`config.mk`:
```
export PLATFORM = asap7
export DESIGN_NAME = decompress_flat
export DESIGN_NICKNAME = d
export VERILOG_FILES = /design/src/rtl/decompress_if.sv /design/src/rtl/decompress.sv /design/src/flat_wrapper.sv
export SDC_FILE = /design/constraint.sdc
export NUM_CORES = 1
export LEC_CHECK = 0
export ABC_AREA = 0
export BUFFER_PORTS_ARGS = -buffer_cell BUFx2_ASAP7_75t_R
export CAP_MARGIN = 20
export CORE_MARGIN = 2
export CORE_UTILIZATION = 57
export CORNER = BC
export DETAILED_ROUTE_END_ITERATION = 7
export PLACE_DENSITY_LB_ADDON = 0.08
export RECOVER_POWER = 50
export SYNTH_ARGS = -nofsm -noshare
export SYNTH_HDL_FRONTEND = slang
export SYNTH_SLANG_ARGS = --single-unit
```
`constraint.sdc`:
```
# times in ps, capacitances in fF
create_clock -name i_clk -period 525 [get_ports i_clk]
set_clock_uncertainty 15 [all_clocks]
set_input_delay 105 -clock i_clk [delete_from_list [all_inputs] [get_ports i_clk]]
set_output_delay 105 -clock i_clk [all_outputs]
set_load 2 [all_outputs]
```
`src/rtl/decompress_if.sv`:
```
// Coefficient-in / polynomial-out stream bundle for the Kyber decompress stage.
// Valid/ready: a word moves when valid and ready are both high at a rising edge.
interface decompress_if;
   logic [63:0] i_coeffs;
   logic        i_coeffs_valid;
   logic        o_coeffs_ready;
   logic [3:0]  i_d;
   logic [63:0] o_poly;
   logic        o_poly_valid;
   logic        i_poly_ready;
   logic        o_done;
   logic        o_err;

   modport master (
      output i_coeffs, i_coeffs_valid, i_d, i_poly_ready,
      input  o_coeffs_ready, o_poly, o_poly_valid, o_done, o_err
   );

   modport slave (
      input  i_coeffs, i_coeffs_valid, i_d, i_poly_ready,
      output o_coeffs_ready, o_poly, o_poly_valid, o_done, o_err
   );
endinterface

```
`src/rtl/decompress.sv`:
```
// Kyber Decompress_d: y = round(Q*x/2^d) per 16-bit lane; registers are multiply, round, output.
// Optional d=12 range check enabled by defining DECOMP_RANGE_CHK_EN (o_err tied low otherwise).
module decompress #(
   parameter int Q     = 3329,
   parameter int NLANE = 4,
   parameter int NWORD = 64
) (
   input logic         i_clk,
   input logic         i_rst,
   decompress_if.slave bus
);
   localparam int CW = $clog2(NWORD);

   logic          adv;
   logic          accept;
   logic [CW-1:0] cnt;
   logic [3:0]    d_reg;
   logic [3:0]    d_cur;
   logic [11:0]   mask;
   logic [22:0]   m_next [NLANE];
   logic          s1_valid;
   logic          s1_last;
   logic [3:0]    s1_d;
   logic [22:0]   s1_m [NLANE];
   logic [23:0]   rsum [NLANE];
   logic [11:0]   y_next [NLANE];
   logic          s2_valid;
   logic          s2_last;
   logic [11:0]   s2_y [NLANE];
   logic [63:0]   poly_q;
   logic          poly_valid_q;
   logic          done_q;
   logic          unused_hi;

   // Whole pipeline advances together; stalls only when the output word is stuck.
   assign adv    = ~poly_valid_q | bus.i_poly_ready;
   assign accept = bus.i_coeffs_valid & adv;
   assign d_cur  = (cnt == '0) ? bus.i_d : d_reg;

   assign bus.o_coeffs_ready = adv;
   assign bus.o_poly         = poly_q;
   assign bus.o_poly_valid   = poly_valid_q;
   assign bus.o_done         = done_q;

   always_comb begin
      mask = (12'd1 << d_cur) - 12'd1;
      for (int k = 0; k < NLANE; k++) begin
         m_next[k] = '0;
         if (d_cur == 4'd12)
            m_next[k] = {11'd0, bus.i_coeffs[16*k +: 12]};
         else if (d_cur >= 4'd1 && d_cur <= 4'd11)
            m_next[k] = 23'(Q) * {11'd0, bus.i_coeffs[16*k +: 12] & mask};
      end
   end

   // Adding half an LSB before the shift gives round-half-up.
   always_comb begin
      for (int k = 0; k < NLANE; k++) begin
         rsum[k]   = {1'b0, s1_m[k]} + (24'd1 << (s1_d - 4'd1));
         y_next[k] = '0;
         if (s1_d == 4'd12)
            y_next[k] = s1_m[k][11:0];
         else if (s1_d >= 4'd1 && s1_d <= 4'd11)
            y_next[k] = 12'(rsum[k] >> s1_d);
      end
   end

   always_comb begin
      unused_hi = 1'b0;
      for (int k = 0; k < NLANE; k++)
         unused_hi = unused_hi ^ (^bus.i_coeffs[16*k+12 +: 4]);
   end

   always_ff @(posedge i_clk) begin
      if (i_rst) begin
         cnt          <= '0;
         d_reg        <= '0;
         s1_valid     <= 1'b0;
         s1_last      <= 1'b0;
         s1_d         <= '0;
         s2_valid     <= 1'b0;
         s2_last      <= 1'b0;
         poly_q       <= '0;
         poly_valid_q <= 1'b0;
         done_q       <= 1'b0;
         for (int k = 0; k < NLANE; k++) begin
            s1_m[k] <= '0;
            s2_y[k] <= '0;
         end
      end else begin
         if (accept) begin
            cnt <= (cnt == CW'(NWORD - 1)) ? '0 : cnt + CW'(1);
            if (cnt == '0)
               d_reg <= bus.i_d;
         end
         if (adv) begin
            s1_valid     <= accept;
            s1_last      <= (cnt == CW'(NWORD - 1));
            s1_d         <= d_cur;
            s2_valid     <= s1_valid;
            s2_last      <= s1_last;
            poly_valid_q <= s2_valid;
            done_q       <= s2_valid & s2_last;
            for (int k = 0; k < NLANE; k++) begin
               s1_m[k]             <= m_next[k];
               s2_y[k]             <= y_next[k];
               poly_q[16*k +: 16]  <= {4'd0, s2_y[k]};
            end
         end
      end
   end

`ifdef DECOMP_RANGE_CHK_EN
   logic rng_next;
   logic s1_rng;
   logic s2_rng;
   logic err_q;

   always_comb begin
      rng_next = 1'b0;
      if (d_cur == 4'd12)
         for (int k = 0; k < NLANE; k++)
            if (bus.i_coeffs[16*k +: 12] >= 12'(Q))
               rng_next = 1'b1;
   end

   // The flag rides with its word and latches as that word lands on o_poly.
   always_ff @(posedge i_clk) begin
      if (i_rst) begin
         s1_rng <= 1'b0;
         s2_rng <= 1'b0;
         err_q  <= 1'b0;
      end else if (adv) begin
         s1_rng <= accept & rng_next;
         s2_rng <= s1_valid & s1_rng;
         if (s2_valid & s2_rng)
            err_q <= 1'b1;
      end
   end

   assign bus.o_err = err_q;
`else
   assign bus.o_err = 1'b0;
`endif
endmodule

```
`src/flat_wrapper.sv`:
```
// flat-port wrapper written by rule: the top's interface ports become plain ports
module decompress_flat 
#(
   parameter int Q     = 3329,
   parameter int NLANE = 4,
   parameter int NWORD = 64
)
  (i_clk, i_rst, bus_i_coeffs, bus_i_coeffs_valid, bus_i_d, bus_i_poly_ready, bus_o_coeffs_ready, bus_o_poly, bus_o_poly_valid, bus_o_done, bus_o_err);
  decompress_if bus_i ();
  input logic i_clk;
  input logic i_rst;
  input wire logic [$bits(bus_i.i_coeffs)-1:0] bus_i_coeffs;
  input wire logic [$bits(bus_i.i_coeffs_valid)-1:0] bus_i_coeffs_valid;
  input wire logic [$bits(bus_i.i_d)-1:0] bus_i_d;
  input wire logic [$bits(bus_i.i_poly_ready)-1:0] bus_i_poly_ready;
  output wire logic [$bits(bus_i.o_coeffs_ready)-1:0] bus_o_coeffs_ready;
  output wire logic [$bits(bus_i.o_poly)-1:0] bus_o_poly;
  output wire logic [$bits(bus_i.o_poly_valid)-1:0] bus_o_poly_valid;
  output wire logic [$bits(bus_i.o_done)-1:0] bus_o_done;
  output wire logic [$bits(bus_i.o_err)-1:0] bus_o_err;
  assign bus_i.i_coeffs = bus_i_coeffs;
  assign bus_i.i_coeffs_valid = bus_i_coeffs_valid;
  assign bus_i.i_d = bus_i_d;
  assign bus_i.i_poly_ready = bus_i_poly_ready;
  assign bus_o_coeffs_ready = bus_i.o_coeffs_ready;
  assign bus_o_poly = bus_i.o_poly;
  assign bus_o_poly_valid = bus_i.o_poly_valid;
  assign bus_o_done = bus_i.o_done;
  assign bus_o_err = bus_i.o_err;
  decompress #(.Q(Q), .NLANE(NLANE), .NWORD(NWORD)) u_core (.i_clk(i_clk), .i_rst(i_rst), .bus(bus_i));
endmodule
```
Yosys cells after proc, flatten, opt, wreduce, memory -nomap -nowiden
Memory sizes are Yosys's and may differ from the RTL's. A register that Yosys moved wholly into a read port is not among the register bits.
Index checks and enable logic that the tools add are counted.
W data, S select, Z words.
- register bits: 20
- RAM bits: 140
- bits of input ports: 72
- output and inout bits: 68
- logic and storage cells: 85
- memories: 2
- memories (name ; depth ; bits a word ; read ports ; clocked after memory_dff ; write ports ; line ; text):
    u_core.s1_m ; 4 ; 23 ; 4 ; 0 ; 4 ; decompress.sv:24 ; logic [22:0] s1_m [NLANE];
    u_core.s2_y ; 4 ; 12 ; 4 ; 4 ; 4 ; decompress.sv:29 ; logic [11:0] s2_y [NLANE];
- add/sub/neg operators: 7
- multipliers: 4
- order comparisons: 4
- equal/unequal tests: 3
- shift-type cells: 6
- mux-type cells: 31
- bitwise gates (word level): 16
- reductions and logical operators: 3
- operator list (kind ; number):
    $mux W23 ; 12
    $mux W12 ; 12
    $add A23 B24 Y24 ; 4
    $shr A24 B4 Y12 ; 4
    $mul A12 B12 Y23 const A ; 4
    $and A12 B12 Y12 ; 4
    $shl A1 B4 Y24 const A ; 1
    $shl A1 B4 Y12 const A ; 1
    $sub A12 B1 Y12 const B ; 1
    $or A1 B1 Y1 ; 9
    $eq A4 B4 Y1 const B ; 2
    $ge A4 B1 Y1 const B ; 2
    $le A4 B4 Y1 const B ; 2
    $add A6 B1 Y6 const B ; 1
    $eq A6 B6 Y1 const B ; 1
    $logic_not A6 Y1 ; 1
    $mux W6 ; 1
    $mux W1 ; 5
    $mux W4 ; 1
    $sub A4 B1 Y4 const B ; 1
    $and A1 B1 Y1 ; 2
    $logic_and A1 B1 Y1 ; 2
    $not A1 Y1 ; 1

Depth between registers and ports, before layout
Gate-level depths: netlist (run 1).
- depth in word-level cells: 9
- gate-level depth with buffers: 23

Worst setup path after synthesis (run 1)
No wires, ideal clock.
- kind: register -> register
- from: reg u_core.s1_d[0]
- to: mem u_core.s2_y[2][5]
- data arrival time: 573.8 ps
- required time: 497.0 ps
- path slack: -76.8 ps
- cell stages (with the launch flop): 23
- path buffers: 7
- cells stage by stage: DFFHQNx1 > INVx1 > BUFx2 > BUFx2 > BUFx2 > BUFx2 > BUFx2 > BUFx2 > OR3x1 > FAx1 > INVx1 > OA31x2 > OA31x2 > AO21x1 > BUFx2 > NOR3x1 > AOI211x1 > OA31x2 > XNOR2x2 > OA211x2 > OR3x1 > OA211x2 > OAI22x1
- RTL lines (element ; line ; text):
    from (decl) ; decompress.sv:23 ; logic [3:0] s1_d;
    from (signal assigned) ; decompress.sv:99 ; s1_d <= d_cur;
    to (decl) ; decompress.sv:29 ;

==> reports/qor.yml, run 1 <==
diodes: 0
p_clk_share_pct: 14.0
powerDensity_nw_per_um2: 9460
vias: 32500
combPwrFrac_pct: 62.4
rsz0062_at_grt: "false"
place_congestion: 0.675
final.min_clock_period_ps: 526
placementRows: 94
regMostFlops: "u_core.s1_m"
hold_end: "u_core.s2_y[1][6]$_SDFFCE_PN0P_"
worst_pin_slew_ps: 206
synthesis.instances: 3193
ys_ff_latch: 208
max_stage_delay_ps: 55
ant_nets: 0
cp.required_ps: 561
drv_cap: 0
overflow: 0
reg2regPathDepth: 13
irDropWorstVdd_uv: 3970
boundaryPins: 140
synth_largest_area_cell: "DFFHQNx1"
ys_types: 51
grt_usage_pct: 14.5
synthTopCellsByArea: "DFFHQNx1 (16%), XNOR2x2 (8.5%), AO21x1 (5.3%)"
min_path_type: "register to register"
synth_top_area_share_pct: 16.1
drtIter0Drc: 965
nNetsFinal: 3468
status: "finished, violations left"
h-tree-depth: 1
clkSinkCount: 208
port_buffers: 106
core_um2: 651
crit_path_start_kind: "register"
whs_ps: 21.9
drive_above_1_share_pct: 41.1
tns_ps: -1.41
clk_latency_ps: 67
crit_fanout: 74
power_switching_mw: 1.60
max_freq_mhz: 1900
die_width_um: 29.7
dieArea_um2: 885
p_int_mw: 2.24
cts_tree: "done"
syn_avg_cell_area_um2: 0.118
drtPass1Iterations: 4
largest_reg_flops: 92
cts_root_buf: "BUFx8"
use_m4_pct: 5.00
cp_slowest_cell: "DFFHQNx2"
grt_max_degree: 75
worstSetupEndpointType: "register"
grt_pass1_vias: 28300
worstPathArrival_ps: 562
dp_hpwl_um: 9070
die_height_um: 29.7
busiest_layer: "M2"
initial_utilization_pct: 58.0
rrSetupSlack_ps: -1
gr-usage-m3_pct: 29.3
setup_ws_ps: -1.41
worst_r2r_startpoint: "u_core.s1_d[1]$_SDFFE_PP0P_"
syn-cell-area_um2: 378
clockBufferDepth: 3
hold_violations: 0
synth-main-ff-cell: "DFFHQNx1"
p_seq_share_pct: 23.6
avgRoutedWirePerCell_um: 3.12
setup_viol: 1
critPathKind: "register to register"
reg2reg_to: "u_core.s2_y[0][2]$_SDFFCE_PN0P_"
remaining_drc_errors: 0
swShare_pct: 41.6
grtUsagem2_pct: 32.8
hold_path_depth: 1
drt_wl_total_um: 11200
violations: "setup timing"
leakagePower_nw: 282
via_per_inst: 9.03
ys_async_sr_fraction_pct: 0
numCtsBuffers: 15
fin_crit_sh_pct: 100
clk_pin_slew_ps: 14
relSlewSlack_pct: 35.7
areaGrowthSynthToFinish_pct: 7.62
yosysWarnings: 1
hold_start: "u_core.s2_y[1][6]$_SDFFCE_PN0P_"
grt_pass1_wl_um: 16400
slew_viol_final: 0
ys_seq_area_share_pct: 16.1
path_cells: "BUFx6f -> NOR2x1 -> NAND2x1 -> XNOR2x2 -> OR4x1 -> NAND2x1 -> AO221x1 -> XOR2x2 -> AO32x1 -> AO21x1 -> OAI22x1 -> OR4x1 -> AOI221x1"
postCtsHoldBufs: 0
worst max-delay path, delay by kind of cell (launching register included):
| family | cells | cell delay (ps) |
|---|---|---|
| DFF | 1 | 55 |
| xor gates and xnor gates | 2 | 65 |
| AOI/OAI and AO/OA | 5 | 90 |
| buffers and inverters | 1 | 25 |
| and+or+nand+nor | 5 | 192 |
kinds of logic (layout without fill, tap and decap cells):
family,count (synthesis),after routing,synth area share (%)
AOI/OAI and AO/OA,1056,1056,35.2
and+or+nand+nor,1071,1071,26.3
xor gates and xnor gates,253,253,10.8
DFF,208,208,16.1
buffers and inverters,532,681,8.30
other,1,17,0.0116
adders and majority gates,72,72,3.39
cell usage in the layout (no fill, tap or decap), types with 12 or more instances in the layout:
| master | instances |
|---|---|
| AND2x2 | 180 |
| AND3x1 | 143 |
| AND4x1 | 59 |
| AO211x2 | 20 |
| AO21x1 | 228 |
| AO221x1 | 41 |
| AO222x2 | 15 |
| AO22x1 | 20 |
| AO31x2 | 23 |
| AO32x1 | 75 |
| AOI211x1 | 36 |
| AOI21x1 | 61 |
| AOI22x1 | 14 |
| BUFx16f | 12 |
| BUFx2 | 115 |
| BUFx3 | 257 |
| BUFx6f | 13 |
| DFFHQNx1 | 205 |
| FAx1 | 46 |
| INVx1 | 259 |
| MAJx2 | 26 |
| NAND2x1 | 203 |
| NAND3x1 | 18 |
| NOR2x1 | 105 |
| NOR3x1 | 17 |
| OA211x2 | 166 |
| OA21x2 | 107 |
| OA22x2 | 29 |
| OA31x2 | 31 |
| OAI21x1 | 83 |
| OAI22x1 | 72 |
| OR2x2 | 70 |
| OR3x1 | 156 |
| OR4x1 | 74 |
| OR5x1 | 22 |
| TIELOx1 | 17 |
| XNOR2x2 | 200 |
| XOR2x2 | 49 |
layer usage:
layer  vias to the layer above  wire length [um]
M3                        2739              5330
M1                       11800                 -
M5                           0               397
M4                         261              1640
M2                       17700              3860
M7                           -                 0
M6                           0                 0
power by group through the flow:
stage	registers (mW)	clock network, mW	logic, mW
after floorplan	0.857	0	2.03
after global placement	0.922	0	2.35
after detailed placement	0.924	0	2.37
after CTS	0.904	0.539	2.37
after global routing	0.912	0.557	2.47
final	0.909	0.537	2.40
metrics by stage:
step,total power [mW],worst slack (ps),area (um^2),instances,util [%]
5_1_grt,3.94,0.408,407,3594,62.5
6_report,3.84,-1.41,407,3594,62.5
3_5_place_dp,3.29,-24.5,400,3568,61.4
2_1_floorplan,2.88,-30.2,381,3209,-
3_3_place_gp,3.27,-19.3,400,3568,61.4
4_1_cts,3.82,13.9,407,3593,62.5
final cells by class:
type                       instances  area, um^2
fill                            3605         244
timing repair buffer             385        32.8
clock buffer                      17        4.88
inverter                         271        12.0
sequential                       208        60.7
clock inverter                     8        2.06
tap                              236        6.88
tie                               17       0.744
multi-input combinational       2452         286
repair_timing:
| item | 4_1_cts | 5_1_grt |
|---|---|---|
| setup endpoints to repair | 0 | 1 |
| endpoints found under the hold margin | 0 | 0 |
| resized for setup | 0 | 3 |
| setup buffers | 0 | 1 |
cells in the mapped netlist (all sizes together), types with 23 or more instances:
master / number
AND2: 182
AND3: 144
AND4: 60
AO21: 231
AO221: 41
AO31: 23
AO32: 76
AOI21: 61
AOI211: 36
BUF: 261
DFFHQN: 208
FA: 46
INV: 271
MAJ: 26
NAND2: 204
NOR2: 108
OA21: 107
OA211: 166
OA22: 29
OA31: 31
OAI21: 83
OAI22: 72
OR2: 70
OR3: 160
OR4: 74
XNOR2: 203
XOR2: 50
worst max path at each step:
stage	startpoint	endpoint	slack [ps]	depth (start not counted)
after CTS	u_core.cnt[2]$_SDFFE_PP0P_	u_core.s1_m[3][15]$_SDFFCE_PP0P_	14	17
after floorplan	bus_i_d[1]	u_core.s1_m[3][15]$_SDFFCE_PP0P_	-30	18
after global placement	bus_i_d[1]	u_core.s1_m[3][20]$_SDFFCE_PP0P_	-19	16
final	u_core.s1_d[1]$_SDFFE_PP0P_	u_core.s2_y[0][2]$_SDFFCE_PN0P_	-1	13
after global routing	u_core.cnt[1]$_SDFFE_PP0P_	u_core.s1_m[3][15]$_SDFFCE_PP0P_	0.4	17
after detailed placement	bus_i_d[1]	u_core.s1_m[3][20]$_SDFFCE_PP0P_	-25	16
Note: power is estimated with default switching activity, not from simulation.
==> inputs of run 2 (changes only) <==
Settings changed: CORE_UTILIZATION 57 to 60.
Clock period 525 ps to 585 ps, I/O delays scaled along.
==> run 2 against run 1 <==
The flow now finishes without violations; power down 13%; wire length down 1.0%; final area down 4.4%; global-route usage up 0.36 points; via count down 1.4%; register-to-register slack better by 18 ps; worst setup slack better by 18 ps; sequential power down 9.9%; maximum frequency down 7.3%; largest cell class unchanged; highest routed layer is now M6.
==> reports/qor.yml, run 2 (same netlist as run 1, synthesis figures left out) <==
status: "completed"  # was finished, violations left
grt_pass1_wl_um: 16100  # was 16400 um
cts_tree: "done"  # unchanged
avgRoutedWirePerCell_um: 3.30  # was 3.12 um
final_common_cell: "INVx1"  # unchanged
core_um2: 621  # was 651 um^2
worstSetupEndpointType: "register"  # unchanged
startpoint: "u_core.cnt[0]$_SDFFE_PP0P_"  # was u_core.s1_d[1]$_SDFFE_PP0P_
max_stage_delay_ps: 58  # was 55 ps
worst_r2r_startpoint: "u_core.cnt[0]$_SDFFE_PP0P_"  # was u_core.s1_d[1]$_SDFFE_PP0P_
worst_pin_slew_ps: 258  # was 206 ps
port_buffers: 106  # unchanged
irDropWorstVdd_uv: 2960  # was 3970 uV
drtPass1Iterations: 5  # was 4
setup_viol: 0  # was 1
powerDensity_nw_per_um2: 8640  # was 9460 nW/um^2
hold_violations: 0  # unchanged
ant_nets: 0  # unchanged
post-cts-setup-buffer-count: 0  # unchanged
dieArea_um2: 846  # was 885 um^2
clk_latency_ps: 66  # was 67 ps
hold_path_depth: 1  # unchanged
path_cells: "AND4x1 -> BUFx6f -> AND4x1 -> OR3x2 -> AND2x2 -> XNOR2x2 -> FAx1 -> FAx1 -> OR4x1 -> OR3x1 -> AND3x1 -> AO32x2 -> INVx1 -> FAx1 -> XNOR2x2 -> XNOR2x2 -> OAI22x1"  # was BUFx6f -> NOR2x1 -> NAND2x1 -> XNOR2x2 -> OR4x1 -> NAND2x1 -> AO221x1 -> XOR2x2 -> AO32x1 -> AO21x1 -> OAI22x1 -> OR4x1 -> AOI221x1
drtIter0Drc: 879  # was 965
reg2regPathDepth: 17  # was 13
die_height_um: 29.1  # was 29.7 um
crit_fanout: 18  # was 74
areaGrowthSynthToFinish_pct: 2.83  # was 7.62%
max_freq_mhz: 1760  # was 1900 MHz
grt_pass1_vias: 27100  # was 28300
place_congestion: 0.656  # was 0.675
remaining_drc_errors: 0  # unchanged
vias: 32000  # was 32500
numCtsBuffers: 14  # was 15
stdcell_count: 3364  # was 3594
grt_usage_pct: 14.8  # was 14.5%
whs_ps: 22.3  # was 21.9 ps
h-tree-depth: 1  # unchanged
crit_path_start_kind: "register"  # unchanged
diodes: 0  # unchanged
pre_cts_ws_ps: -6.85  # was -24.5 ps
overflow: 0  # unchanged
worstPathArrival_ps: 603  # was 562 ps
rrSetupSlack_ps: 17  # was -1 ps
regMostFlops: "u_core.s1_m"  # unchanged
cts_root_buf: "BUFx8"  # unchanged
wl_m2_um: 3750  # was 3860 um
hold_start: "u_core.s2_y[1][5]$_SDFFCE_PN0P_"  # was u_core.s2_y[1][6]$_SDFFCE_PN0P_
drv_cap: 0  # unchanged
drive_above_1_share_pct: 37.5  # was 41.1%
fin_crit_sh_pct: 97.1  # was 100%
nNetsFinal: 3290  # was 3468
placementRows: 92  # was 94
clk_pin_slew_ps: 14  # about the same
cp.required_ps: 620  # was 561 ps
place_inst: 3340  # was 3568
clkSinkCount: 208  # unchanged
boundaryPins: 140  # unchanged
leakagePower_nw: 265  # was 282 nW
initial_utilization_pct: 60.8  # was 58.0%
die_width_um: 29.1  # was 29.7 um
via_per_inst: 9.51  # was 9.03
cts-resized-gates: 0  # unchanged
drt_wl_total_um: 11100  # was 11200 um
min_path_type: "register to register"  # unchanged
fillers: 3368  # was 3605
dr_wl_m3_um: 5250  # was 5330 um
postCtsHoldBufs: 0  # unchanged
relSlewSlack_pct: 19.4  # was 35.7%
cp_slowest_cell: "FAx1"  # was DFFHQNx2
wl_m4_um: 1720  # was 1640 um
dp_hpwl_um: 8780  # was 9070 um
clockBufferDepth: 3  # unchanged
setup_ws_ps: 16.9  # was -1.41 ps
final.min_clock_period_ps: 568  # was 526 ps
slew_viol_final: 0  # unchanged
grt_max_degree: 132  # was 75
largest_reg_flops: 92  # unchanged
rsz0062_at_grt: "false"  # unchanged
critPathKind: "register to register"  # unchanged
layout_common_cells: "INVx1 (260), AO21x1 (228), DFFHQNx1 (205), NAND2x1 (204), XNOR2x2 (200)"  # was INVx1 (259), BUFx3 (257), AO21x1 (228), DFFHQNx1 (205), NAND2x1 (203)
-- run 2: changes by cell type in the layout (fill, tap and decap cells not counted), sizes merged --
| cell | delta |
|---|---|
| CKINVDC | -4 |
| BUF | -174 |
-- run 2: worst paths after layout --
path | to
worst max register to register | u_core.s1_m[3][15]$_SDFFCE_PP0P_
worst min register to register | u_core.s2_y[1][5]$_SDFFCE_PN0P_
worst min-delay path | u_core.s2_y[1][5]$_SDFFCE_PN0P_
worst max-delay path | u_core.s1_m[3][15]$_SDFFCE_PP0P_
-- run 2: cell type report --
class	instances	area (um^2)	area share [%]
clock buffer	20	5.67	1.46
clock inverter	4	0.685	0.176
inverter	271	12.0	3.10
multi-input combinational	2452	286	73.6
sequential	208	60.7	15.6
tap	184	5.37	1.38
tie	17	0.744	0.191
timing repair buffer	208	17.4	4.48
-- run 2: per-stage QoR --
stage | utilization (%) | total power, mW | setup TNS, ps | area [um^2]
global placement | 61.6 | 2.82 | -1.12 | 382
CTS | 62.6 | 3.33 | 0 | 389
floorplan | - | 2.58 | 0 | 379
detailed placement | 61.6 | 2.84 | -18.7 | 382
finish | 62.6 | 3.36 | 0 | 389
global route | 62.6 | 3.43 | 0 | 389
-- run 2: worst max-delay path, delay by kind of cell, from the launching register on --
kind	cells	cell delay, ps
fa+ha+maj	3	120
xor+xnor	3	77
compound gates	2	42
flops	1	53
simple gates	7	200
buf+inv	2	36
-- run 2: power by group --
part / internal [mW] / total (mW) / switching [mW]
Sequential: 0.683 / 0.819 / 0.136
Combinational: 0.993 / 2.04 / 1.05
Clock: 0.280 / 0.498 / 0.217
Total: 1.96 / 3.36 / 1.40
-- run 2: metal layers --
layer	up-vias	share of wire [%]	GRT usage [%]
M7	-	0	0
M4	283	15	5.68
M6	0	0.063	0
M2	17300	34	33.5
M5	11	3.4	3.12
M3	2902	47	29.8
M1	11500	-	-
